==> src/rtl/airhockey_pixel_renderer.sv <==
// Air-hockey pixel stage: turns LCD timing counters into registered RGB for the
// playfield, puck and two mallets, with once-per-frame double-buffered positions.
module airhockey_pixel_renderer #(
  parameter int FIELD_W  = 800,
  parameter int FIELD_H  = 480,
  parameter int BORDER   = 8,
  parameter int PUCK_R   = 12,
  parameter int MALLET_R = 20,
  parameter int LAT      = 3
) (
  input  logic        clock,
  input  logic        reset,
  input  logic [11:0] disp_col,
  input  logic [10:0] disp_row,
  input  logic        visible_in,
  input  logic        hs_in,
  input  logic        vs_in,
  input  logic        wr_en,
  input  logic [1:0]  wr_sel,
  input  logic [11:0] wr_x,
  input  logic [10:0] wr_y,
  output logic [7:0]  red,
  output logic [7:0]  green,
  output logic [7:0]  blue,
  output logic        de_out,
  output logic        hs_out,
  output logic        vs_out,
  output logic        frame_latched
);

  localparam logic [11:0] INIT_X [3] = '{12'd400, 12'd100, 12'd700};
  localparam logic [10:0] INIT_Y [3] = '{11'd240, 11'd240, 11'd240};
  localparam logic [26:0] R2 [3] = '{27'(PUCK_R * PUCK_R), 27'(MALLET_R * MALLET_R),
                                     27'(MALLET_R * MALLET_R)};

  localparam logic [23:0] C_BLACK  = 24'h000000;
  localparam logic [23:0] C_PUCK   = 24'hFFD700;
  localparam logic [23:0] C_MAL_A  = 24'hE02020;
  localparam logic [23:0] C_MAL_B  = 24'h2040E0;
  localparam logic [23:0] C_BORDER = 24'hFFFFFF;
  localparam logic [23:0] C_CENTRE = 24'hA0A0A0;
  localparam logic [23:0] C_BG     = 24'h004020;

  // Object index 0 = puck, 1 = mallet A, 2 = mallet B.
  logic [11:0] sh_x [3];
  logic [10:0] sh_y [3];
  logic [11:0] act_x [3];
  logic [10:0] act_y [3];
  logic        vs_prev;
  logic        pending;
  logic        trigger;
  logic        wr_valid;

  assign trigger  = vs_prev & ~vs_in;
  assign wr_valid = wr_en & (wr_sel != 2'd3);

  always_ff @(posedge clock or posedge reset) begin
    if (reset) begin
      for (int i = 0; i < 3; i++) begin
        sh_x[i]  <= INIT_X[i];
        sh_y[i]  <= INIT_Y[i];
        act_x[i] <= INIT_X[i];
        act_y[i] <= INIT_Y[i];
      end
      vs_prev       <= 1'b1;
      pending       <= 1'b0;
      frame_latched <= 1'b0;
    end else begin
      // NOTE: non-blocking assignments make the latch copy the shadow values from
      // before this clock, so a write landing on the vsync edge waits a frame.
      vs_prev       <= vs_in;
      frame_latched <= trigger;
      // With nothing pending the shadow already equals the active set.
      if (trigger && pending) begin
        for (int i = 0; i < 3; i++) begin
          act_x[i] <= sh_x[i];
          act_y[i] <= sh_y[i];
        end
      end
      for (int i = 0; i < 3; i++) begin
        if (wr_valid && wr_sel == 2'(i)) begin
          sh_x[i] <= wr_x;
          sh_y[i] <= wr_y;
        end
      end
      if (wr_valid) pending <= 1'b1;
      else if (trigger) pending <= 1'b0;
    end
  end

  // Stage 1: signed offsets and field flags.
  logic signed [12:0] dx_q [3];
  logic signed [12:0] dy_q [3];
  logic               border_q1, centre_q1;
  // Stage 2: squared distances.
  logic [26:0]        dist_q [3];
  logic               border_q2, centre_q2;
  logic signed [25:0] sq_x [3];
  logic signed [25:0] sq_y [3];
  // Sync/enable delay lines, oldest sample in the top bit.
  logic [LAT-1:0]     de_pipe, hs_pipe, vs_pipe;

  always_comb begin
    for (int i = 0; i < 3; i++) begin
      sq_x[i] = dx_q[i] * dx_q[i];
      sq_y[i] = dy_q[i] * dy_q[i];
    end
  end

  always_ff @(posedge clock or posedge reset) begin
    if (reset) begin
      for (int i = 0; i < 3; i++) begin
        dx_q[i]   <= '0;
        dy_q[i]   <= '0;
        dist_q[i] <= '0;
      end
      border_q1 <= 1'b0;
      centre_q1 <= 1'b0;
      border_q2 <= 1'b0;
      centre_q2 <= 1'b0;
      de_pipe   <= '0;
      hs_pipe   <= '0;
      vs_pipe   <= '0;
    end else begin
      for (int i = 0; i < 3; i++) begin
        dx_q[i]   <= $signed({1'b0, disp_col}) - $signed({1'b0, act_x[i]});
        dy_q[i]   <= $signed({2'b0, disp_row}) - $signed({2'b0, act_y[i]});
        dist_q[i] <= {1'b0, sq_x[i]} + {1'b0, sq_y[i]};
      end
      border_q1 <= (disp_col < 12'(BORDER)) || (disp_col >= 12'(FIELD_W - BORDER)) ||
                   (disp_row < 11'(BORDER)) || (disp_row >= 11'(FIELD_H - BORDER));
      centre_q1 <= (disp_col == 12'(FIELD_W / 2 - 1)) || (disp_col == 12'(FIELD_W / 2));
      border_q2 <= border_q1;
      centre_q2 <= centre_q1;
      de_pipe   <= {de_pipe[LAT-2:0], visible_in};
      hs_pipe   <= {hs_pipe[LAT-2:0], hs_in};
      vs_pipe   <= {vs_pipe[LAT-2:0], vs_in};
    end
  end

  // Stage 3: hit tests and colour priority.
  logic [23:0] rgb_next;
  always_comb begin
    rgb_next = C_BG;
    if (!de_pipe[LAT-2])       rgb_next = C_BLACK;
    else if (dist_q[0] <= R2[0]) rgb_next = C_PUCK;
    else if (dist_q[1] <= R2[1]) rgb_next = C_MAL_A;
    else if (dist_q[2] <= R2[2]) rgb_next = C_MAL_B;
    else if (border_q2)        rgb_next = C_BORDER;
    else if (centre_q2)        rgb_next = C_CENTRE;
  end

  always_ff @(posedge clock or posedge reset) begin
    if (reset) begin
      red   <= 8'd0;
      green <= 8'd0;
      blue  <= 8'd0;
    end else begin
      {red, green, blue} <= rgb_next;
    end
  end

  assign de_out = de_pipe[LAT-1];
  assign hs_out = hs_pipe[LAT-1];
  assign vs_out = vs_pipe[LAT-1];

endmodule

==> config.mk <==
export PLATFORM = ihp-sg13g2
export DESIGN_NAME = airhockey_pixel_renderer
export DESIGN_NICKNAME = d
export VERILOG_FILES = /design/src/rtl/airhockey_pixel_renderer.sv
export SDC_FILE = /design/constraint.sdc
export NUM_CORES = 2
export LEC_CHECK = 0
export BUFFER_PORTS_ARGS = -buffer_cell sg13g2_buf_2
export CORE_MARGIN = 30
export CORE_UTILIZATION = 60
export DETAILED_ROUTE_END_ITERATION = 6
export GPL_TIMING_DRIVEN = 0
export PLACE_DENSITY = 0.88
export SKIP_CTS_REPAIR_TIMING = 1
export SYNTH_ARGS = -nofsm -noshare
export SYNTH_HDL_FRONTEND = slang
export SYNTH_SLANG_ARGS = --single-unit
==> constraint.sdc <==
create_clock -name clock -period 8.1 [get_ports clock]
set_clock_uncertainty 0.15 [all_clocks]
set_input_delay 1.215 -clock clock [delete_from_list [all_inputs] [get_ports clock]]
set_output_delay 1.215 -clock clock [all_outputs]
set_load 0.02 [all_outputs]
==> metrics.txt <==
Max clock buf depth 3; global route overflow 0; Setup crit start dx_q[14]; Post-Syn Instances 10949; worst reg-to-reg path cell count 44; worst skew pair latency 0.30 ns; commonest non-fill, non-tap cell in the layout buf_1; crit path time final 6.98 ns; Die H 514 um; Final period util 0.862; WP buf/inv 20; most frequent cells in the layout buf_1, nand2_1, o21ai_1, xnor2_1, nor2_1; Seq cells post-synth 315; Antenna Nets Post-Route 0; area of placed instances 128000 um2; area of the core 204000 um2; H-Tree Depth 3; number of setup violations in the final report 0; slowest stage cell, crit path nand4_1; Mapped Area 123000 um2; clock buffer count from CTS 49; final net count 11712; worst r2r src dx_q[14]; # rows 119; Critical R2R Capture dist_q[51]; io pins 82; Fmax achieved 0.143 GHz; Synth-to-Final Area Change 5.78%; proportion of layout cells with a drive suffix above 1 0.0665; die width 514 um; mean area per synthesized cell 11.3 um2; critical path class reg -> reg; final instance area 131000 um2; TritonRoute pass-1 iters 6; clock input transition at the sequential cells of the worst setup and hold paths 0.03 ns; sequential cell area 15400 um2; status completed; crit-path max cell delay 0.32 ns; Syn Nets 11003; total of max-cap violations 0; slew at the pin with the worst max-slew slack 0.687 ns; port bufs 58; RD Place Congestion 0.606; multi-input logic area 90700 um2; Well Taps 0; Yosys Warn Count 1; Stages on worst setup path 44; routed vias/inst 7.18; Yosys cell types 43; Rel. slew slack 0.726; Post-synth top flop dfrbpq_1; Req. time, crit path 8.12 ns; TritonCTS clock tree done; DRT iter0 DRCs 9043; Residual DRC 0; initial antenna violation count 0; Reg2Reg Setup Slack 1.12 ns; Worst path top cell family by delay buffers and inverters; # clock sinks 315; post-detail-place hpwl 287000 um; die area 264000 um2; Initial Util 0.606; RSZ-0062 raised after global routing no; Seq/Total Area, Yosys 0.125; Routed WL 345000 um; final count of pins violating max slew 0; max-fanout violation count 0; largest net degree at the start of global routing 9; Critical Path Sink dist_q[51]; Final Hold Viols 0; first-pass GRT wire length 520000 um; Clock Tree Root buf_16; vias 83756; Top cell by count, worst path buf_1; fill cell count 10756; WL per Instance 29.6 um; GRT Util Overall 0.161; Arrival @ worst endpoint 7.00 ns; vias in the first global route 75763; CP Capture Type register; crit path max fanout 8; CP Launch Type register; worst min path class reg -> reg
[cell type report]
cell class,count,share of cell area
repair buffers,658,0.0374
clock inverters,4,0.000181
plain buffers,1649,0.121
multi-input cells,8709,0.695
flip-flops and latches,315,0.118
clock buffers,49,0.0170
inverters,276,0.0117
diodes,1,0.0000417
[worst min-delay path by stage]
| stage | startpoint | slack, ns | cells after the start | to |
|---|---|---|---|---|
| after floorplan | border_q1 | 0.03 | 0 | border_q2 |
| after global placement | de_pipe[0] | 0.03 | 0 | de_pipe[1] |
| after detailed placement | vs_pipe[1] | 0.03 | 0 | vs_pipe[2] |
| after CTS | vs_pipe[1] | 0.04 | 0 | vs_pipe[2] |
| after global routing | hs_pipe[0] | 0.04 | 0 | hs_pipe[1] |
| final | hs_pipe[0] | 0.04 | 0 | hs_pipe[1] |
[worst reg2reg max path, delay by kind of cell, from the launching register on]
kind / cells / stage delay, ns
xor gates and xnor gates: 3 / 0.69
and+or+nand+nor: 10 / 1.55
AOI/OAI and AO/OA: 11 / 1.32
buffers and inverters: 20 / 2.99
DFF: 1 / 0.17
[per-layer routing]
layer   global-route usage  wire length (um)  vias to the layer above
Metal1                   -                 -                    38387
Metal2               0.371            141000                    37111
Metal3               0.244            141000                     7468
Metal4              0.0370             55300                      790
Metal5             0.00603              8030                        -
[registers in the layout (all words and copies together), names as in the netlist, 4 cells and up]
name / cells
sh_y: 33
act_x: 36
sh_x: 36
dy_q: 36
blue: 4
dx_q: 39
green: 4
act_y: 33
dist_q: 75
[synth_stat cells, types with 64 or more instances]
cell type,n,share of area
a221oi_1,236,0.028
buf_4,197,0.023
nand4_1,173,0.015
buf_2,327,0.024
o21ai_1,1085,0.080
buf_1,1029,0.061
or3_1,64,0.0066
and2_1,300,0.022
nor2_1,882,0.052
xnor2_1,1085,0.13
nand2_1,1098,0.065
a22oi_1,312,0.027
xor2_1,374,0.044
nor4_1,126,0.011
or2_1,163,0.012
nand3_1,319,0.023
nand2b_1,332,0.024
mux2_1,264,0.039
nand3b_1,89,0.0092
dfrbpq_1,315,0.13
nor3_1,272,0.020
a21o_1,290,0.030
and3_1,74,0.0076
a21oi_1,822,0.060
nor2b_1,218,0.016
inv_1,266,0.012
buf_8,88,0.017
[metrics by stage]
step | cells | TNS, ns | worst slack (ns) | utilization | hold WS [ns]
2_1_floorplan | 10949 | 0 | 1.22 | - | 0.0336
3_3_place_gp | 11007 | -331.88 | -1.29 | 0.608 | 0.0344
3_5_place_dp | 11607 | 0 | 1.32 | 0.629 | 0.0342
4_1_cts | 11660 | 0 | 1.25 | 0.641 | 0.0357
5_1_grt | 11660 | 0 | 0.745 | 0.641 | 0.0386
6_report | 11661 | 0 | 1.12 | 0.641 | 0.0361
[cells by family (layout without fill, tap and decap cells)]
family	count (synthesis)	count (layout)	share of synthesized area
muxes	265	265	0.0391
DFF	315	315	0.125
AOI/OAI and AO/OA	2750	2750	0.226
xor gates and xnor gates	1459	1459	0.172
and+or+nand+nor	4235	4235	0.299
buffers and inverters	1925	2636	0.140
other	0	1	0
Power is left out: the tool's default activity adds up to more than one toggle a clock period on the data nets, which glitch-free logic cannot reach.
